$ cat config.mk
export PLATFORM = asap7
export DESIGN_NAME = systolic_gemm_ctrl_flat
export DESIGN_NICKNAME = d
export VERILOG_FILES = /design/src/rtl/gemm_pkg.sv /design/src/rtl/systolic_gemm_ctrl_if.sv /design/src/rtl/gemm_skew_gen.sv /design/src/rtl/systolic_gemm_ctrl.sv /design/src/flat_wrapper.sv
export SDC_FILE = /design/constraint.sdc
export NUM_CORES = 1
export LEC_CHECK = 0
export BUFFER_PORTS_ARGS = -buffer_cell BUFx4_ASAP7_75t_R
export CORE_MARGIN = 2.5
export CORE_UTILIZATION = 55
export CORNER = BC
export DETAILED_ROUTE_END_ITERATION = 10
export PLACE_DENSITY = 0.86
export RECOVER_POWER = 100
export SETUP_SLACK_MARGIN = 5.0
export SYNTH_ARGS = -nofsm -noshare
export SYNTH_HDL_FRONTEND = slang
export SYNTH_SLANG_ARGS = --single-unit
export TNS_END_PERCENT = 30
$ cat constraint.sdc
# times in ps, capacitances in fF
create_clock -name clk -period 450 [get_ports clk]
set_input_delay 22.5 -clock clk [delete_from_list [all_inputs] [get_ports clk]]
set_output_delay 22.5 -clock clk [all_outputs]
set_load 2 [all_outputs]
$ cat src/rtl/gemm_pkg.sv
// Shared constants, FSM state encoding and helpers for the systolic GEMM controller.
package gemm_pkg;
    localparam int GEMM_N    = 4;
    localparam int GEMM_KMAX = 64;

    typedef enum logic [2:0] {
        ST_IDLE  = 3'd0,
        ST_CLEAR = 3'd1,
        ST_FEED  = 3'd2,
        ST_FLUSH = 3'd3,
        ST_DRAIN = 3'd4,
        ST_DONE  = 3'd5
    } gemm_state_e;

    // A reduction depth is usable only when it lies in 1..kmax.
    function automatic logic k_in_range(input int k, input int kmax);
        return (k >= 32'sd1) && (k <= kmax);
    endfunction
endpackage

$ cat src/rtl/systolic_gemm_ctrl_if.sv
// Job-control and result-drain bundle between a requester (master) and the controller (slave).
interface systolic_gemm_ctrl_if import gemm_pkg::*; #(
    parameter int N    = GEMM_N,
    parameter int KMAX = GEMM_KMAX
) ();
    logic                    start_i;
    logic [$clog2(KMAX):0]   k_len_i;
    logic                    abort_i;
    logic                    busy_o;
    logic                    done_o;
    logic                    err_o;
    logic                    rd_en_o;
    logic [$clog2(KMAX)-1:0] rd_addr_o;
    logic [N-1:0]            lane_vld_o;
    logic                    acc_clr_o;
    logic                    acc_en_o;
    logic [$clog2(N)-1:0]    out_row_o;
    logic                    out_valid_o;
    logic                    out_ready_i;

    modport master (
        output start_i, k_len_i, abort_i, out_ready_i,
        input  busy_o, done_o, err_o, rd_en_o, rd_addr_o, lane_vld_o,
               acc_clr_o, acc_en_o, out_row_o, out_valid_o
    );

    modport slave (
        input  start_i, k_len_i, abort_i, out_ready_i,
        output busy_o, done_o, err_o, rd_en_o, rd_addr_o, lane_vld_o,
               acc_clr_o, acc_en_o, out_row_o, out_valid_o
    );
endinterface

$ cat src/rtl/gemm_skew_gen.sv
// Diagonal operand-valid skew: lane r is live for feed phases r..r+K-1.
module gemm_skew_gen #(
    parameter int N  = 4,
    parameter int CW = 7
) (
    input  logic          feed_s,
    input  logic [CW-1:0] t_s,
    input  logic [CW-1:0] k_s,
    output logic [N-1:0]  lane_vld_s
);
    // Per-lane window decode
    always_comb begin
        lane_vld_s = '0;
        for (int r = 0; r < N; r++) begin
            if (feed_s && (t_s >= CW'(r)) && ((t_s - CW'(r)) < k_s)) begin
                lane_vld_s[r] = 1'b1;
            end else begin
                lane_vld_s[r] = 1'b0;
            end
        end
    end
endmodule

$ cat src/rtl/systolic_gemm_ctrl.sv
// Job sequencer for an NxN systolic GEMM array: clear, skewed feed, flush, row drain.
module systolic_gemm_ctrl import gemm_pkg::*; #(
    parameter int N    = GEMM_N,
    parameter int KMAX = GEMM_KMAX
) (
    input logic                clk,
    input logic                rst_n,
    systolic_gemm_ctrl_if.slave bus
);
    localparam int AW = $clog2(KMAX);
    localparam int CW = $clog2(KMAX + N);
    localparam int RW = $clog2(N);

    gemm_state_e   state_r, nxt_state_s;
    logic [CW-1:0] cnt_r, nxt_cnt_s;
    logic [CW-1:0] k_r, nxt_k_s;
    logic [CW-1:0] feed_last_s;
    logic          k_ok_s;

    logic          busy_s, done_s, err_s, rd_en_s, acc_clr_s, acc_en_s, out_valid_s;
    logic [AW-1:0] rd_addr_s;
    logic [RW-1:0] out_row_s;
    logic [N-1:0]  lane_s;

    assign k_ok_s      = k_in_range(int'(bus.k_len_i), KMAX);
    assign feed_last_s = k_r + CW'(N) - CW'(2);

    // State, phase counter and latched depth
    always_ff @(posedge clk or negedge rst_n) begin
        if (!rst_n) begin
            state_r <= ST_IDLE;
            cnt_r   <= '0;
            k_r     <= '0;
        end else begin
            state_r <= nxt_state_s;
            cnt_r   <= nxt_cnt_s;
            k_r     <= nxt_k_s;
        end
    end

    // Next-state logic; abort overrides every other transition
    always_comb begin
        nxt_state_s = state_r;
        nxt_cnt_s   = cnt_r;
        nxt_k_s     = k_r;
        if ((state_r != ST_IDLE) && bus.abort_i) begin
            nxt_state_s = ST_IDLE;
            nxt_cnt_s   = '0;
        end else begin
            case (state_r)
                ST_IDLE: begin
                    if (bus.start_i && k_ok_s) begin
                        nxt_state_s = ST_CLEAR;
                        nxt_k_s     = CW'(bus.k_len_i);
                        nxt_cnt_s   = '0;
                    end else begin
                        nxt_state_s = ST_IDLE;
                    end
                end
                ST_CLEAR: begin
                    nxt_state_s = ST_FEED;
                    nxt_cnt_s   = '0;
                end
                ST_FEED: begin
                    if (cnt_r == feed_last_s) begin
                        nxt_state_s = ST_FLUSH;
                        nxt_cnt_s   = '0;
                    end else begin
                        nxt_cnt_s = cnt_r + CW'(1);
                    end
                end
                ST_FLUSH: begin
                    if (cnt_r == CW'(N - 1)) begin
                        nxt_state_s = ST_DRAIN;
                        nxt_cnt_s   = '0;
                    end else begin
                        nxt_cnt_s = cnt_r + CW'(1);
                    end
                end
                ST_DRAIN: begin
                    if (bus.out_valid_o && bus.out_ready_i) begin
                        if (cnt_r == CW'(N - 1)) begin
                            nxt_state_s = ST_DONE;
                            nxt_cnt_s   = '0;
                        end else begin
                            nxt_cnt_s = cnt_r + CW'(1);
                        end
                    end else begin
                        nxt_cnt_s = cnt_r;
                    end
                end
                ST_DONE: begin
                    nxt_state_s = ST_IDLE;
                    nxt_cnt_s   = '0;
                end
                default: begin
                    nxt_state_s = ST_IDLE;
                    nxt_cnt_s   = '0;
                end
            endcase
        end
    end

    gemm_skew_gen #(.N(N), .CW(CW)) u_skew (
        .feed_s     (nxt_state_s == ST_FEED),
        .t_s        (nxt_cnt_s),
        .k_s        (nxt_k_s),
        .lane_vld_s (lane_s)
    );

    // Output decode from the upcoming state so every output can be a flop
    always_comb begin
        busy_s      = (nxt_state_s != ST_IDLE);
        done_s      = (nxt_state_s == ST_DONE);
        err_s       = (state_r == ST_IDLE) && bus.start_i && !k_ok_s;
        acc_clr_s   = (nxt_state_s == ST_CLEAR);
        acc_en_s    = (nxt_state_s == ST_FEED) || (nxt_state_s == ST_FLUSH);
        out_valid_s = (nxt_state_s == ST_DRAIN);
        rd_en_s     = 1'b0;
        rd_addr_s   = '0;
        if ((nxt_state_s == ST_FEED) && (nxt_cnt_s < nxt_k_s)) begin
            rd_en_s   = 1'b1;
            rd_addr_s = AW'(nxt_cnt_s);
        end else if (nxt_state_s == ST_FEED) begin
            rd_addr_s = bus.rd_addr_o;
        end else begin
            rd_addr_s = '0;
        end
        if (out_valid_s) begin
            out_row_s = RW'(nxt_cnt_s);
        end else begin
            out_row_s = '0;
        end
    end

    // Output registers
    always_ff @(posedge clk or negedge rst_n) begin
        if (!rst_n) begin
            bus.busy_o      <= 1'b0;
            bus.done_o      <= 1'b0;
            bus.err_o       <= 1'b0;
            bus.rd_en_o     <= 1'b0;
            bus.rd_addr_o   <= '0;
            bus.lane_vld_o  <= '0;
            bus.acc_clr_o   <= 1'b0;
            bus.acc_en_o    <= 1'b0;
            bus.out_row_o   <= '0;
            bus.out_valid_o <= 1'b0;
        end else begin
            bus.busy_o      <= busy_s;
            bus.done_o      <= done_s;
            bus.err_o       <= err_s;
            bus.rd_en_o     <= rd_en_s;
            bus.rd_addr_o   <= rd_addr_s;
            bus.lane_vld_o  <= lane_s;
            bus.acc_clr_o   <= acc_clr_s;
            bus.acc_en_o    <= acc_en_s;
            bus.out_row_o   <= out_row_s;
            bus.out_valid_o <= out_valid_s;
        end
    end
endmodule

$ cat src/flat_wrapper.sv
// flat-port wrapper written by rule: the top's interface ports become plain ports
module systolic_gemm_ctrl_flat import gemm_pkg::*;
#(
    parameter int N    = GEMM_N,
    parameter int KMAX = GEMM_KMAX
)
  (clk, rst_n, bus_start_i, bus_k_len_i, bus_abort_i, bus_out_ready_i, bus_busy_o, bus_done_o, bus_err_o, bus_rd_en_o, bus_rd_addr_o, bus_lane_vld_o, bus_acc_clr_o, bus_acc_en_o, bus_out_row_o, bus_out_valid_o);
  systolic_gemm_ctrl_if #(.N(N), .KMAX(KMAX)) bus_i ();
  input logic clk;
  input logic rst_n;
  input wire logic [$bits(bus_i.start_i)-1:0] bus_start_i;
  input wire logic [$bits(bus_i.k_len_i)-1:0] bus_k_len_i;
  input wire logic [$bits(bus_i.abort_i)-1:0] bus_abort_i;
  input wire logic [$bits(bus_i.out_ready_i)-1:0] bus_out_ready_i;
  output wire logic [$bits(bus_i.busy_o)-1:0] bus_busy_o;
  output wire logic [$bits(bus_i.done_o)-1:0] bus_done_o;
  output wire logic [$bits(bus_i.err_o)-1:0] bus_err_o;
  output wire logic [$bits(bus_i.rd_en_o)-1:0] bus_rd_en_o;
  output wire logic [$bits(bus_i.rd_addr_o)-1:0] bus_rd_addr_o;
  output wire logic [$bits(bus_i.lane_vld_o)-1:0] bus_lane_vld_o;
  output wire logic [$bits(bus_i.acc_clr_o)-1:0] bus_acc_clr_o;
  output wire logic [$bits(bus_i.acc_en_o)-1:0] bus_acc_en_o;
  output wire logic [$bits(bus_i.out_row_o)-1:0] bus_out_row_o;
  output wire logic [$bits(bus_i.out_valid_o)-1:0] bus_out_valid_o;
  assign bus_i.start_i = bus_start_i;
  assign bus_i.k_len_i = bus_k_len_i;
  assign bus_i.abort_i = bus_abort_i;
  assign bus_i.out_ready_i = bus_out_ready_i;
  assign bus_busy_o = bus_i.busy_o;
  assign bus_done_o = bus_i.done_o;
  assign bus_err_o = bus_i.err_o;
  assign bus_rd_en_o = bus_i.rd_en_o;
  assign bus_rd_addr_o = bus_i.rd_addr_o;
  assign bus_lane_vld_o = bus_i.lane_vld_o;
  assign bus_acc_clr_o = bus_i.acc_clr_o;
  assign bus_acc_en_o = bus_i.acc_en_o;
  assign bus_out_row_o = bus_i.out_row_o;
  assign bus_out_valid_o = bus_i.out_valid_o;
  systolic_gemm_ctrl #(.N(N), .KMAX(KMAX)) u_core (.clk(clk), .rst_n(rst_n), .bus(bus_i));
endmodule
# == Word-level counts from Yosys, hierarchy flattened ==
# Cells that the tools add are included.
# totals
ff_bits,36
output_inout_bits,19
# op_classes
n_addsub,6
magnitude_cmp,9
eq_ne,12
muxes,23
n_reduce_logical,18
# op_table
cell,n
2-to-1 mux 7 bit,8
< comparator 7 bit,4
case mux 7 bit (4 select lines),1
subtractor 7 x 2 -> 7 bit (second input constant),3
2-to-1 mux 3 bit,5
case mux 3 bit (5 select lines),1
greater-or-equal comparator 7 x 1 -> 1 bit (second input constant),2
greater-or-equal comparator 7 x 2 -> 1 bit (second input constant),2
logical AND 1 bit,13
== test 3 x 2 -> 1 bit (second input constant),4
2-to-1 mux 6 bit,2
== test 3 bit (second input constant),3
adder 7 x 1 -> 7 bit (second input constant),1
adder 7 x 3 -> 7 bit (second input constant),1
== test 7 x 2 -> 1 bit (second input constant),1
== test 7 bit,1
<= comparator 7 bit (second input constant),1
subtractor 7 x 1 -> 7 bit (second input constant),1
== test 3 x 1 -> 1 bit (second input constant),2
nonzero test 3 bit,2
2-to-1 mux 1 bit,5
logical NOT 3 bit,1
2-to-1 mux 2 bit,1
inequality test 2 x 1 -> 1 bit (second input constant),1
2 further kinds,2

# == Logic depth before layout (Yosys ltp) ==
# Gate-level depths: netlist (run 1).
# logic_depth
ltp_word,10
depth_mapped,15
ltp_nobuf,11

# == Modules after synthesis ==
# Synthesis (run 1) repeated with hierarchy kept, for this count alone.
# unflattened
hier_cells,395
hier_area_um2,50.111
# modules_own_cells
mod,n_inst,cells_each,area_per_inst_um2,seq_area_each_um2
systolic_gemm_ctrl,1,276,37.893,13.268
gemm_skew_gen,1,119,12.218,0.000

# == Worst setup path after synthesis (run 1) ==
# OpenSTA, ideal clock, no wires.
# synth_timing
path_type,register -> register
startpoint,register u_core.k_r[3]
endpoint,"register, netlist name u_core.bus.lane_vld_o[1]"
setup_time_ps,14.8
t_arrival_ps,328.3
path_slack_ps,106.9
path_stages_with_launch,14
n_path_buf,2
period_less_slack_ps,343.1
cell_sequence,DFFASRHQNx1 > OR5x1 > XNOR2x2 > OA21x2 > AO32x1 > BUFx6f > AO221x1 > BUFx6f > INVx8 > OR3x1 > OR4x2 > XOR2x2 > AO221x1 > OA211x2
# synth_between
elab_chain_cells,10
# synth_rtl
element,line,text
start: declaration,systolic_gemm_ctrl.sv:16,"logic [CW-1:0] k_r, nxt_k_s;"
start signal: assignment,systolic_gemm_ctrl.sv:37,k_r <= nxt_k_s;
adder 7 x 3 -> 7 bit *,systolic_gemm_ctrl.sv:26,assign feed_last_s = k_r + CW'(N) - CW'(2);
subtractor 7 x 2 -> 7 bit *,systolic_gemm_ctrl.sv:26,
== test 7 bit *,systolic_gemm_ctrl.sv:65,if (cnt_r == feed_last_s) begin
2-to-1 mux 7 bit *,systolic_gemm_ctrl.sv:65,
case mux 7 bit (4 select lines) *,systolic_gemm_ctrl.sv:50,case (state_r)
2-to-1 mux 7 bit *,systolic_gemm_ctrl.sv:46,if ((state_r != ST_IDLE) && bus.abort_i) begin
net u_core.nxt_cnt_s[0],systolic_gemm_ctrl.sv:15,"logic [CW-1:0] cnt_r, nxt_cnt_s;"
subtractor 7 x 1 -> 7 bit or greater-or-equal comparator 7 x 1 -> 1 bit (tied branches),gemm_skew_gen.sv:15,if (feed_s && (t_s >= CW'(r)) && ((t_s - CW'(r)) < k_s)) begin
< comparator 7 bit or logical AND 1 bit (tied branches),gemm_skew_gen.sv:15,
logical AND 1 bit *,gemm_skew_gen.sv:15,
2-to-1 mux 1 bit *,gemm_skew_gen.sv:15,
net u_core.lane_s[1],systolic_gemm_ctrl.sv:23,logic [N-1:0] lane_s;
# The timed path passes the listed nets; every way through them passes the cells marked *.
# A chain may end at the register's enable or synchronous reset.

# == Final worst setup path (run 1) ==
# layout_timing
startpoint,register u_core.state_r[2]
endpoint,"register, netlist name u_core.bus.lane_vld_o[1]"
# layout_between
elab_chain_cells,8
# layout_rtl
element,line,text
start: declaration,systolic_gemm_ctrl.sv:14,"gemm_state_e state_r, nxt_state_s;"
start signal: assignment,systolic_gemm_ctrl.sv:35,state_r <= nxt_state_s;
"parallel branches: the longest is 6 deep, another holds subtractor 7 x 1 -> 7 bit",-,
logical AND 1 bit *,gemm_skew_gen.sv:15,
2-to-1 mux 1 bit *,gemm_skew_gen.sv:15,
net u_core.lane_s[1],systolic_gemm_ctrl.sv:23,
# Mark *: on every way through the listed nets, which the timed path passes.

==> results list, run 1 <==
- Number of buffers inserted by port buffering: 30
- Seq pwr share: 25.2%
- Data required, critical path: 477 ps
- Core area: 76.0 um^2
- Counting distinct cell types in the post-synthesis netlist gives 49.
- Synthesis handed over a netlist of 334 instances.
- Root Buffer: BUFx2_ASAP7_75t_R
- Run status: complete, no violations
* Register bit count reported by yosys: 34
- Routability-driven placement finished with a final weighted congestion of 0.587.
* Switching share of power: 44.1%
* Combinational share of power: 60.3%
* Post-CTS setup repair buffer count: 0
* Setup crit start: u_core.state_r[2]
* Final antenna-violating net count: 0
* Part of the power in the clock network: 14.5%
* Diodes inserted: 0
* Number of DRC violations after detailed-routing iteration 0: 119
- Top flip-flop cell by instance count after synthesis: DFFASRHQNx1_ASAP7_75t_R
- Vias post-DR: 3,259
- The number of buffers and inverters on the critical path is 1.
- Clock-pin slew was measured on the worst setup and hold paths at 30 ps.
- Final count of pins violating max slew: 0
- Area fraction of the dominant cell type after synthesis: 29.6%
- Cts repair resizes: 0
- Area growth from synthesis to final layout: 11.7%
- Worst stage delay on the critical path: 70 ps
- The worst hold path belongs to the class input port to register.
- For this run, the share of the core covered by cells in the final layout is 63.9%.
* Overall Global Routing Usage: 5.52%
- Proportion of synthesized flip-flops having asynchronous set or reset: 100%
* Setup total negative slack: 0 ps
- After detailed routing, the total wire length is 895 um.
- The biggest area contributor in the post-synthesis netlist is DFFASRHQNx1_ASAP7_75t_R.
- Endpoint type of the worst setup path: register
- Buffer levels on the longest clock path: 2
- Launch point of the worst hold path: bus_k_len_i[1]
- Number of primary I/O pins: 31
* Most instantiated library cell after synthesis: INVx1_ASAP7_75t_R
- Post-route clock period utilization: 87.3%
- After detailed routing, the average wire length per cell comes to 1.97 um.
* Clock insertion delay at the later pin of the skew report: 41 ps
* Top cells by instance count after synthesis: 41 x INVx1_ASAP7_75t_R, 34 x DFFASRHQNx1_ASAP7_75t_R, 26 x AO21x1_ASAP7_75t_R, 21 x AND2x2_ASAP7_75t_R, 17 x AND3x1_ASAP7_75t_R
* Unrepaired setup endpoints after global routing: no
- Cell family with the largest share of critical-path delay: compound AO/OA/AOI/OAI gates
- Across the VDD grid, the largest voltage drop is 2.22 mV.
* CTS sink cnt: 34
- Estimated wirelength of the detail-placed design: 716 um
- Start of the worst register-to-register path: u_core.state_r[2]
- Yosys warning total: 1
* Power density over the cells: 9100 mW/mm^2
* Cell Rows: 32
- Detailed-route vias per instance: 7.18
* CTS tree: done
- Internal Power: 247 uW
- Final worst clock skew: 4.69 ps
- Pin count of the biggest net entering global routing: 35
- The H-tree was split into 2 levels.
- Count of nets after finishing: 401
* Number of global-route vias before repair: 2,910
* Worst path slowest cell: DFFASRHQNx1_ASAP7_75t_R
- Die height: 13.9 um
- For this run, design rule violations remaining after detail routing come to 0.
- Mapped Avg Cell Area: 0.130 um^2
* Overall die area: 193 um^2
- Headroom to the max-slew limit came out at 65.6%.
- Sequential-to-total area share from yosys stat: 29.6%
- Endpoint arrival time on the critical path: 420 ps
- Setup violations remaining at the end of the flow were counted as 0.
- DR pass1 iterations: 4
* Proportion of layout cells with a drive suffix above 1: 35.9%
* CTS buffer count: 5
- Critical path start-end classification: register to register
* Startpoint types: register
* CP cell instances: NAND3x1 > AO31x2 > OA33x2 > OA21x2 > AO211x2 > INVx1 > OR3x1 > OR4x2 > XOR2x2 > AO221x1 > OA211x2
- Along the worst path, the maximum fanout reaches 12.
- Max_cap viols: 0
* Wire length of the first global-routing pass: 1.43 mm
* Die boundary width: 13.9 um
- Switching power: 195 uW
- Overflow left after global routing: 0
- Summed over all cells, the static leakage comes to 0.0283 uW.
- Transition time at the pin with the least slew margin: 110 ps
* Netlist area before placement: 43.5 um^2
- Derived from the worst setup path, the maximum achievable clock frequency is 2.54 GHz.
- The count of final hold-check violations came to 0.
- Count of fill cells added during filler insertion: 411
* Period minus WS final: 393 ps
- Once the floorplan was initialized, standard cells occupied 57.2% of the core.
* Top cells by area in the synthesized netlist: DFFASRHQNx1_ASAP7_75t_R 30%, AO21x1_ASAP7_75t_R 5.2%, XNOR2x2_ASAP7_75t_R 4.8%, AND2x2_ASAP7_75t_R 4.2%, INVx1_ASAP7_75t_R 4.1%
[flip-flops by register name (all words and copies together) (netlist names)]
register	flops
u_core.cnt_r	7
u_core.bus.rd_addr_o	6
u_core.bus.err_o	1
u_core.bus.lane_vld_o	4
u_core.bus.done_o	1
u_core.state_r	3
u_core.bus.acc_clr_o	1
u_core.bus.busy_o	1
u_core.bus.out_row_o	2
u_core.k_r	7
u_core.bus.out_valid_o	1
[cell usage in the layout, fill, tap and decap left out, types with 4 or more instances in the layout]
master	Yosys	final
XNOR2x2_ASAP7_75t_R	13	13
MAJx2_ASAP7_75t_R	4	4
AO221x1_ASAP7_75t_R	8	8
AO21x1_ASAP7_75t_R	26	26
OAI21x1_ASAP7_75t_R	6	6
OR3x1_ASAP7_75t_R	14	14
NAND2x1_ASAP7_75t_R	9	9
OR4x1_ASAP7_75t_R	7	7
TIEHIx1_ASAP7_75t_R	1	34
BUFx4_ASAP7_75t_R	0	29
OA211x2_ASAP7_75t_R	11	11
AND4x1_ASAP7_75t_R	11	11
AOI21x1_ASAP7_75t_R	6	6
BUFx2_ASAP7_75t_R	6	8
NOR2x1_ASAP7_75t_R	11	12
XOR2x2_ASAP7_75t_R	5	5
OA21x2_ASAP7_75t_R	15	15
DFFASRHQNx1_ASAP7_75t_R	34	34
AO31x2_ASAP7_75t_R	4	4
INVx1_ASAP7_75t_R	41	47
AND2x2_ASAP7_75t_R	21	21
AND3x1_ASAP7_75t_R	17	17
OR2x2_ASAP7_75t_R	10	10
NAND3x1_ASAP7_75t_R	4	4
[routing by layer]
layer / track usage, % / up-vias / routed length (um)
M1: - / 1259 / -
M2: 12.3 / 1757 / 318
M3: 11.4 / 210 / 457
M4: 1.02 / 33 / 87
M5: 1.84 / 0 / 31
M6: 0 / 0 / 0
M7: 0 / - / 0
[through the flow]
step | worst slack [ps] | hold WS, ps | instances | power (uW) | instance area [um^2]
after detailed placement | 79.2 | 35.0 | 444 | 379 | 48.0
after floorplan | 107 | 5.60 | 367 | 355 | 44.9
after global routing | 49.5 | 6.94 | 454 | 458 | 48.6
after global placement | 83.9 | 34.9 | 444 | 375 | 48.0
final | 57.0 | 9.52 | 454 | 442 | 48.6
after CTS | 74.3 | 1.91 | 453 | 442 | 48.7
[power by group through the flow]
stage               sequential, uW  combinational [uW]  clock, uW
floorplan                      109                 246          0
global placement               114                 261          0
detailed placement             114                 265          0
CTS                            111                 265       65.3
global route                   113                 276       68.8
finish                         112                 267       64.1
[repair_timing]
action,4_1_cts,5_1_grt
hold endpoints to repair,34,1
hold buffers,1,1
endpoints found under the setup margin,0,0
[cell type report]
type | count | area [um^2] | share of cell area [%]
inverters | 48 | 2.20 | 4.53
clock inverters | 3 | 0.248 | 0.510
multi-input cells | 234 | 26.3 | 54.2
repair buffers | 32 | 3.18 | 6.54
clock buffers | 5 | 0.365 | 0.750
well taps | 64 | 1.87 | 3.84
flip-flops and latches | 34 | 12.9 | 26.5
tie cells | 34 | 1.49 | 3.06
[path summary, 6_finish.rpt]
check / to / slack (ps) / depth (start not counted)
worst min register to register: u_core.bus.rd_addr_o[0] / 56 / 3
worst max-delay path: u_core.bus.lane_vld_o[1] / 57 / 11
max in group asynchronous: u_core.k_r[1] / 406 / 3
min in group asynchronous: u_core.bus.lane_vld_o[3] / 19 / 3
worst max register to register: u_core.bus.lane_vld_o[1] / 57 / 11
worst min-delay path: u_core.k_r[1] / 10 / 2
[kinds of logic (layout without fill, tap and decap cells)]
logic type | after synthesis | in the layout | synth area share (%)
XOR/XNOR | 19 | 19 | 7.04
other | 1 | 34 | 0.101
AND/OR/NAND/NOR | 119 | 119 | 26.6
adder cells (fa/ha/maj) | 4 | 4 | 1.21
buffers and inverters | 65 | 88 | 9.52
AO/OA/AOI/OAI | 92 | 92 | 25.9
flip-flops | 34 | 34 | 29.6
Note: power is estimated with default switching activity, not from simulation.
==> run 2, diff against run 1 <==
- SYNTH_HIERARCHICAL: not set -> 1
- SYNTH_MINIMUM_KEEP_SIZE: not set -> 0
==> run 2 against run 1 <==
Critical path type unchanged. Sequential power increased by 9%. Routed wire length increased by 19%. Cell area increased by 13%. Clock skew about the same. Sequential share of layout area decreased by 2.3 points. Register-to-register slack got worse by 14 ps. Critical endpoint is now u_core/bus.rd_addr_o[4]. Clock power increased by 22%. Synthesized cell count increased by 18%.
==> results list, run 2 <==
- The commonest cells after synthesis are 52 x INVx1_ASAP7_75t_R, 35 x DFFASRHQNx1_ASAP7_75t_R, 25 x OR3x1_ASAP7_75t_R, 23 x AO21x1_ASAP7_75t_R, 20 x OA211x2_ASAP7_75t_R.
- The worst hold path begins at bus_abort_i.
- Final count of pins violating max slew: 0 (unchanged)
- The area of the core region came to 87.2 um^2 (+15%).
* Most frequent cells in the layout: 53 x INVx1_ASAP7_75t_R, 35 x DFFASRHQNx1_ASAP7_75t_R, 35 x TIEHIx1_ASAP7_75t_R, 29 x BUFx4_ASAP7_75t_R, 25 x OR3x1_ASAP7_75t_R
- The wire length the detailed router placed on M2 came to 348 um (+9.4%).
* Routability congestion estimate: 0.632 (+7.6%)
- Setup total negative slack: 0 ps (unchanged)
- Data required, critical path: 477 ps (about the same)
- Max-slew headroom at the worst pin: 64.4% (-1.2 points)
- Setup repair after global routing left no endpoint under its margin.
- The post-layout worst setup margin is 43.2 ps (-13.8 ps).
- Reported leakage power: 0.0334 uW (+18%)
- The count of buffering cells on the critical path with inverters included came to 1 (unchanged).
- WL/cell: 2.07 um (+5.0%)
- Path type of the worst min-delay path: input port to register
* Count of fill cells added during filler insertion: 442 (+7.5%)
- Initial cell density of the core: 57.4% (+0.26 points)
- Max_cap viols: 0 (unchanged)
- The portion of the clock cycle consumed by the worst path in the final layout came to 90.4% (+3.1 points).
* Overall Global Routing Usage: 6.13% (+0.61 points)
* Proportion of layout cells with a drive suffix above 1: 36.8% (+0.87 points)
- Number of buffers inserted by port buffering: 30 (unchanged)
* Number of global-route vias before repair: 3,590 (+23%)
* Worst stage delay on the critical path: 68 ps (about the same)
* DR pass1 iterations: 4 (unchanged)
- Placed inst area: 54.1 um^2 (+13%)
- The internal reg-to-reg setup slack was 43 ps (-14 ps).
* Top flip-flop cell by instance count after synthesis: DFFASRHQNx1_ASAP7_75t_R
- CTS sink cnt: 35 (+2.9%)
* CP cell instances: AND5x1 > AND4x1 > NOR2x1 > OAI21x1 > INVx1 > OR3x2 > AND5x1 > AOI21x1 > AND4x1 > AO221x2
- Detailed-route vias per instance: 7.72 (+7.6%)
- Netlist area before placement: 50.1 um^2 (+15%)
- Number of hold violations in the final report: 0 (unchanged)
- The path with the worst hold slack has its endpoint at u_core/state_r[2].
* Cell type contributing the most total cell area after synthesis: DFFASRHQNx1_ASAP7_75t_R
- Cell family with the largest share of critical-path delay: simple AND/OR/NAND/NOR gates
- The transition time at the pin with the least slew margin is 114 ps (+3.94 ps).
- Register bit count reported by yosys: 35 (+2.9%)
- Hold-critical path depth: 3 (+1)
* Maximum fanout along the worst path: 17 (+5)
- Number of DRC violations after detailed-routing iteration 0: 158 (+33%)
- Estimated wirelength of the detail-placed design: 830 um (+16%)
* Endpoint type of the worst setup path: register
- Final antenna-violating net count: 0 (unchanged)
- Footprint of the flip-flops and latches: 13.3 um^2 (+2.9%)
- The maximum root-to-sink buffer count is 2 (unchanged).
- Wire length of the first global-routing pass: 1.75 mm (+22%)
* Capturing point of the worst reg2reg path: u_core/bus.rd_addr_o[4]
* Cts hold-fix bufs: 3 (+2)
- Die boundary width: 14.5 um (+4.7%)
- Maximum ir drop on the vdd rail: 2.47 mV (+11%)
- The final setup violation count was 0 (unchanged).
- Final cell area excluding filler cells: 54.8 um^2 (+13%)
* Startpoint types: register
- The time the final worst path needs with I/O delays and setup was 407 ps (+13.8 ps).
- Deepest level of the CTS H-tree: 2 (unchanged)
- The total inserted antenna cells was 0 (unchanged).
- By instance count, the leading cell after synthesis is INVx1_ASAP7_75t_R.
- The area occupied by multi-input gates came to 31.5 um^2 (+19%).
- Overflow left after global routing: 0 (unchanged)
- Clock insertion delay at the later pin of the skew report: 41 ps (about the same)
- The count of distinct cell types in the synthesized netlist came to 53 (+8.2%).
- Count of nets after finishing: 457 (+14%)
- The maximum number of pins on one net before global-route repair was 36 (+2.9%).
- Max Clk Rate: 2.46 GHz (-3.4%)
- In this run the critical register-to-register path is launched from u_core/bus.acc_en_o.
- CTS tree: done
- Leaving out fill and tap cells, the most frequent cell in the layout is INVx1_ASAP7_75t_R.
- The routed wire length on M4 is 114 um (+31%).
* Largest regs: u_core/cnt_r x7, u_core/k_r x7, u_core/bus.rd_addr_o x6
- The mean instance size in the synthesized netlist came to 0.127 um^2 (-2.5%).
- Proportion of synthesized flip-flops having asynchronous set or reset: 100% (unchanged)
- The data arrival time of the critical path came to 434 ps (+14 ps).
- The remaining routing DRC violations is 0 (unchanged).
- Synthesized instance count: 395 (+18%)
- By startpoint and endpoint, the worst setup path is classified as register to register.
- The sequential area share after synthesis is 26.5% (-3.2 points).
- Overall die area: 212 um^2 (+9.6%)
- Worst-case setup slack after placement: 73.2 ps (-5.96 ps)
- The total detailed-routing wirelength came to 1.06 mm (+19%).
* Root Buffer: BUFx2_ASAP7_75t_R
- CTS buffer count: 5 (unchanged)
- The worst slack on hold paths is 7.88 ps (-1.64 ps).
- Relative to the synthesized area, the layout overhead comes to 9.31%.
- Top cells by area in the synthesized netlist: DFFASRHQNx1_ASAP7_75t_R 26%, OA211x2_ASAP7_75t_R 4.7%, INVx1_ASAP7_75t_R 4.5%, OR3x1_ASAP7_75t_R 4.4%, AO21x1_ASAP7_75t_R 4.0%
* Vias post-DR: 3,969 (+22%)
* Depth of the most critical reg-to-reg path: 10 (-1)
- Run status: complete, no violations
- The overall die height came to 14.5 um (+4.7%).
* Clock transition time at the flip-flop clock pins of the worst setup and hold paths: 28 ps (-2 ps)
- Yosys warning total: 34 (+33)
* Worst path slowest cell: DFFASRHQNx1_ASAP7_75t_R
* Cell Rows: 34 (+6.3%)
- Final worst clock skew: 4.67 ps (-0.0135 ps)
- Number of primary I/O pins: 31 (unchanged)
* WL M3: 569 um (+25%)
- Area fraction of the dominant cell type after synthesis: 26.5% (-3.2 points)
* Post-CTS setup repair buffer count: 0 (unchanged)
* Power density over the cells: 10,300 mW/mm^2 (+13%)
* Cts repair resizes: 0 (unchanged)
run 2: changes by cell type after synthesis, moves of 7 or more:
cell	delta
INVx1_ASAP7_75t_R	+11
OR3x1_ASAP7_75t_R	+11
OA211x2_ASAP7_75t_R	+9
AND3x1_ASAP7_75t_R	-7
NAND2x1_ASAP7_75t_R	+7
run 2: final cells by class:
cell class	instances	share of cell area (%)
well taps	68	3.62
inverters	55	4.45
repair buffers	34	6.07
multi-input cells	279	57.4
clock inverters	2	0.319
clock buffers	6	1.09
flip-flops and latches	35	24.2
tie cells	35	2.79
run 2: logic make-up after synthesis:
logic type / Yosys count / synth area share (%)
other: 1 / 0.0873
AOI/OAI and AO/OA: 118 / 28.9
buffers and inverters: 80 / 10.1
DFF: 35 / 26.5
xor gates and xnor gates: 18 / 5.82
and+or+nand+nor: 140 / 27.8
adders and majority gates: 3 / 0.786
run 2: worst max path at each step:
| stage | cells after the start | end | start |
|---|---|---|---|
| floorplan | 13 | u_core/bus.lane_vld_o[2] | u_core/cnt_r[4] |
| global placement | 12 | u_core/bus.lane_vld_o[1] | u_core/k_r[1] |
| detailed placement | 12 | u_core/bus.lane_vld_o[1] | u_core/k_r[2] |
| CTS | 12 | u_core/bus.lane_vld_o[1] | u_core/k_r[2] |
| global route | 10 | u_core/bus.rd_addr_o[3] | u_core/bus.acc_en_o |
| finish | 10 | u_core/bus.rd_addr_o[4] | u_core/bus.acc_en_o |
run 2: power breakdown:
| part | switching (uW) | internal (uW) | total (uW) |
|---|---|---|---|
| logic | 189 | 177 | 366 |
| registers | 24.4 | 97.4 | 122 |
| clock network | 44.9 | 33.0 | 77.9 |
| total | 258 | 307 | 565 |
run 2: routing by layer:
layer / up-vias / GRT usage (%) / share of wire [%]
M7: - / 0 / 0
M6: 0 / 0 / 0
M1: 1472 / - / -
M5: 0 / 1.80 / 3.1
M2: 2144 / 13.3 / 33
M3: 314 / 13.4 / 53
M4: 39 / 0.894 / 11
run 2: through the flow:
| step | cells | total power [uW] | util [%] |
|---|---|---|---|
| final | 514 | 565 | 62.8 |
| after global routing | 514 | 583 | 62.8 |
| after CTS | 514 | 564 | 63.2 |
| after detailed placement | 503 | 488 | 62.0 |
| after global placement | 503 | 483 | 62.0 |
| after floorplan | 429 | 462 | - |
run 2: worst reg2reg max path, stage by stage (launching register included):
cell and delay, ps:
DFFASRHQNx1_ASAP7_75t_R 68, AND5x1_ASAP7_75t_R 37, AND4x1_ASAP7_75t_R 41, NOR2x1_ASAP7_75t_R 35
OAI21x1_ASAP7_75t_R 28, INVx1_ASAP7_75t_R 51, OR3x2_ASAP7_75t_R 40, AND5x1_ASAP7_75t_R 23
AOI21x1_ASAP7_75t_R 12, AND4x1_ASAP7_75t_R 32, AO221x2_ASAP7_75t_R 27
==> run 3, diff against run 2 <==
- ABC_AREA: not set -> 1
- CORE_UTILIZATION: 55 -> 50
- PLACE_DENSITY: 0.86 -> 0.8
==> run 3 against run 2 <==
Cell area increased by 9.6%. Maximum frequency decreased by 1.6%. Setup slack got worse by 6.6 ps. Worst hold slack improved by 2.3 ps. Utilization decreased by 4.5 points. Total power increased by 14%. Largest power group unchanged.
==> results list, run 3 <==
- Startpoint types: register
* Count of nets after finishing: 524 (+15%)
* Final worst clock skew: 3.10 ps (-1.57 ps)
* Root Buffer: BUFx2_ASAP7_75t_R
* Endpoint arrival time on the critical path: 441 ps (+7 ps)
* Maximum ir drop on the vdd rail: 3.32 mV (+35%)
- The number of fill cells is 561 (+27%).
- The max-slew violation count was 0 (unchanged).
- The sum of negative setup slack is 0 ps (unchanged).
* Die boundary width: 15.4 um (+5.9%)
- Overall die area: 237 um^2 (+12%)
- The compound-gate portion of the synthesized area is 23.1% (-5.7 points).
- Worst path slowest cell: DFFASRHQNx1_ASAP7_75t_R
- DR pass1 iterations: 4 (unchanged)
* Detailed-route vias per instance: 6.25 (-19%)
* CTS sink cnt: 35 (unchanged)
* Clock insertion delay at the later pin of the skew report: 40 ps (about the same)
- The fraction of power spent switching nets was 53.3% (+7.7 points).
* WL M3: 574 um (+0.88%)
- Number of primary I/O pins: 31 (unchanged)
- The count of distinct cell types in the synthesized netlist was 33 (-38%).
- After synthesis, the largest family of logic cells by area is simple AND/OR/NAND/NOR gates.
- Number of global-route vias before repair: 3,590 (unchanged)
- The count of synthesis-stage warnings from yosys was 34 (unchanged).
- For hold timing, the worst endpoint is u_core/bus.err_o.
- Buffer levels on the longest clock path: 2 (unchanged)
* Mapped Avg Cell Area: 0.120 um^2 (-5.1%)
- The number of max-cap violations came to 0 (unchanged).
- The internal reg-to-reg setup slack came to 37 ps (-7 ps).
- Power density over the cells: 10,700 mW/mm^2 (+3.8%)
- Period minus WS final: 413 ps (+6.55 ps)
- TritonCTS built the clock tree.
- Number of DRC violations after detailed-routing iteration 0: 47 (-70%)
- Reported leakage power: 0.0336 uW (+0.69%)
- The sequential share of power was 18.1% (-3.4 points).
* Top cells by area in the synthesized netlist: DFFASRHQNx1_ASAP7_75t_R 25%, OAI21x1_ASAP7_75t_R 10%, NAND2x1_ASAP7_75t_R 10%, AOI21x1_ASAP7_75t_R 9.5%, NOR2x1_ASAP7_75t_R 7.9%
- Netlist area before placement: 54.0 um^2 (+7.9%)
- The routed wire length on M4 came to 39 um (-66%).
- Post-route clock period utilization: 91.9% (+1.5 points)
- Maximum fanout along the worst path: 13 (-4)
- Path type of the worst min-delay path: input port to register
- Endpoint type of the worst setup path: register
* Adder-cell area share of the yosys netlist: 0% (-0.79 points)
* Overflow left after global routing: 0 (unchanged)
- The final design utilization was 58.3% (-4.5 points).
- Number of remaining DRC errors: 0 (unchanged)
* Part of the power in the clock network: 12.0% (-1.8 points)
* CTS buffer count: 5 (unchanged)
* Proportion of layout cells with a drive suffix above 1: 21.4% (-15 points)
- In the synthesized netlist the dominant register cell turns out to be DFFASRHQNx1_ASAP7_75t_R.
* Placed instance count: 576 (+15%)
* Unrepaired setup endpoints after global routing: no
- Transition time at the pin with the least slew margin: 126 ps (+12.3 ps)
* Global Route M4 Usage: 0.631% (-0.26 points)
- Vias post-DR: 3,666 (-7.6%)
* Simple-Gate Fraction of Synth Area: 34.2% (+6.3 points)
- Estimated wirelength of the detail-placed design: 841 um (+1.4%)
- In the layout the commonest cells are 80 x INVx1_ASAP7_75t_R, 65 x NAND2x1_ASAP7_75t_R, 50 x NOR2x1_ASAP7_75t_R, 48 x OAI21x1_ASAP7_75t_R, 44 x AOI21x1_ASAP7_75t_R.
* Pin count of the biggest net entering global routing: 36 (unchanged)
* Number of hold violations in the final report: 0 (unchanged)
- The flip-flop and latch count after synthesis was 35 (unchanged).
- Final antenna-violating net count: 0 (unchanged)
* Capturing point of the worst reg2reg path: u_core/bus.lane_vld_o[2]
- Most instantiated library cell after synthesis: INVx1_ASAP7_75t_R
- Final cell area excluding filler cells: 60.0 um^2 (+9.6%)
- Data required, critical path: 478 ps (about the same)
* Final setup viols: 0 (unchanged)
* Worst stage delay on the critical path: 63 ps (-5 ps)
* Global routing M3 resource utilization: 12.0% (-1.4 points)
* Post-CTS setup repair buffer count: 0 (unchanged)
- The synthesized instance count is 449 (+14%).
* Max Clk Rate: 2.42 GHz (-1.6%)
- In this run the critical register-to-register path is launched from u_core/k_r[1].
- The count of placed standard cells in the final layout, fillers left out is 587 (+14%).
- Detailed Route WL: 1.00 mm (-5.9%)
- The remaining max-slew budget at the tightest pin is 60.5% (-3.8 points).
- The number of cells on the worst reg-to-reg path came to 16 (+6).
- Routability congestion estimate: 0.536 (-15%)
- Wire length the detailed router placed on M2: 366 um (+5.2%)
- Die height: 15.4 um (+5.9%)
* Cell family with the largest share of critical-path delay: simple AND/OR/NAND/NOR gates
* Internal Power: 300 uW (-2.3%)
* Cell Rows: 37 (+8.8%)
* Top cells by instance count after synthesis: 77 x INVx1_ASAP7_75t_R, 63 x NAND2x1_ASAP7_75t_R, 49 x NOR2x1_ASAP7_75t_R, 48 x OAI21x1_ASAP7_75t_R, 44 x AOI21x1_ASAP7_75t_R
* Placed inst area: 59.3 um^2 (+9.6%)
* Hold-critical path depth: 3 (unchanged)
- Critical path start-end classification: register to register
* Combinational share of power: 69.9% (+5.2 points)
- The fraction of post-synthesis cell area in the top cell type by area came to 24.5% (-1.9 points).
* Overall power: 643 uW (+14%)
- Run status: complete, no violations
- The number of input and output port buffers inserted was 30 (unchanged).
- The total inserted antenna cells was 0 (unchanged).
- The layer flagged by global routing as most heavily used is M3.
* Most common cell after layout, fill and taps aside: INVx1_ASAP7_75t_R
* Deepest level of the CTS H-tree: 2 (unchanged)
- The average wire length per cell after detail routing was 1.71 um (-18%).
- Initial cell density of the core: 52.5% (-5.0 points)
- The global-route wire length before repair was 1.67 mm (-4.1%).
* Switching power: 343 uW (+33%)
- CP cell instances: NOR2x1 > NAND3x1 > XNOR2x1 > INVx1 > NOR2x1 > AOI21x1 > OAI21x1 > AOI21x1 > NOR2x2 > NAND2x1 > OAI21x1 > NAND2x1 > NAND2x1 > NAND3x1 > NOR2x2 > NOR2x2
* Largest regs: u_core/cnt_r x7, u_core/k_r x7, u_core/bus.rd_addr_o x6
- The count of buffering cells on the critical path with inverters included was 1 (unchanged).
- The M2 usage is 10.8% (-2.5 points).
- Clock transition time at the flip-flop clock pins of the worst setup and hold paths: 25 ps (-2 ps)
- The post-synthesis async set-or-reset flop share came to 100% (unchanged).
- The sequential area share after synthesis came to 24.5% (-1.9 points).
* Cell type contributing the most total cell area after synthesis: DFFASRHQNx1_ASAP7_75t_R
- Relative to the synthesized area, the layout overhead comes to 11.1%.
- The area of the core region came to 103 um^2 (+18%).
* Overall Global Routing Usage: 5.19% (-0.94 points)
* Launch point of the worst hold path: bus_start_i
- Parity-gate share of the synthesized area counting xor and xnor cells: 7.74% (+1.9 points)
run 3: through the flow:
stage	hold slack (ps)	setup WS, ps
floorplan	5.60	111
global placement	35.4	66.7
detailed placement	36.0	56.0
CTS	2.91	52.0
global route	7.49	20.8
finish	10.2	36.7
run 3: what timing repair did:
item,CTS,global route
endpoints found under the hold margin,36,2
hold buffers,2,1
resized for setup,0,0
run 3: power groups by stage:
stage | registers, uW | clock network (uW) | logic (uW)
detailed placement | 121 | 0 | 453
global route | 118 | 81.7 | 471
global placement | 120 | 0 | 448
finish | 117 | 76.9 | 450
floorplan | 116 | 0 | 417
CTS | 118 | 77.4 | 455
run 3: worst max path at each step:
stage / start / end / depth (start not counted)
finish: u_core/k_r[1] / u_core/bus.lane_vld_o[2] / 16
global route: u_core/k_r[1] / u_core/bus.lane_vld_o[2] / 16
CTS: u_core/cnt_r[0] / u_core/bus.lane_vld_o[2] / 16
detailed placement: u_core/cnt_r[0] / u_core/bus.lane_vld_o[2] / 16
global placement: u_core/cnt_r[0] / u_core/bus.lane_vld_o[2] / 16
floorplan: u_core/cnt_r[0] / u_core/bus.lane_vld_o[2] / 17
run 3: worst reg2reg max path, stage delays in order, from the launching register on:
cell and delay [ps]:
DFFASRHQNx1_ASAP7_75t_R 63, NOR2x1_ASAP7_75t_R 40, NAND3x1_ASAP7_75t_R 25, XNOR2x1_ASAP7_75t_R 24, INVx1_ASAP7_75t_R 12, NOR2x1_ASAP7_75t_R 11, AOI21x1_ASAP7_75t_R 17, OAI21x1_ASAP7_75t_R 11
AOI21x1_ASAP7_75t_R 50, NOR2x2_ASAP7_75t_R 40, NAND2x1_ASAP7_75t_R 27, OAI21x1_ASAP7_75t_R 17, NAND2x1_ASAP7_75t_R 15, NAND2x1_ASAP7_75t_R 12, NAND3x1_ASAP7_75t_R 19, NOR2x2_ASAP7_75t_R 11
NOR2x2_ASAP7_75t_R 7
run 3: layout make-up:
class	instances	area [um^2]	area share, %
Clock buffer	7	0.671	1.12
Tap cell	74	2.16	3.59
Sequential cell	35	13.3	22.1
Tie cell	35	1.53	2.55
Timing Repair Buffer	36	3.47	5.78
Inverter	86	3.88	6.46
Multi-Input combinational cell	313	35.0	58.2
Clock inverter	1	0.0875	0.146
run 3: cells by family after synthesis:
kind of cell,count (synthesis)
and+or+nand+nor,179
AOI/OAI and AO/OA,108
buffers and inverters,100
DFF,35
xor gates and xnor gates,26
other,1
run 3: layer usage:
metal | share of wire (%) | up-vias
M4 | 3.9 | 24
M2 | 37 | 2036
M5 | 2.0 | 0
M1 | - | 1487
M6 | 0 | 0
M7 | 0 | -
M3 | 57 | 119
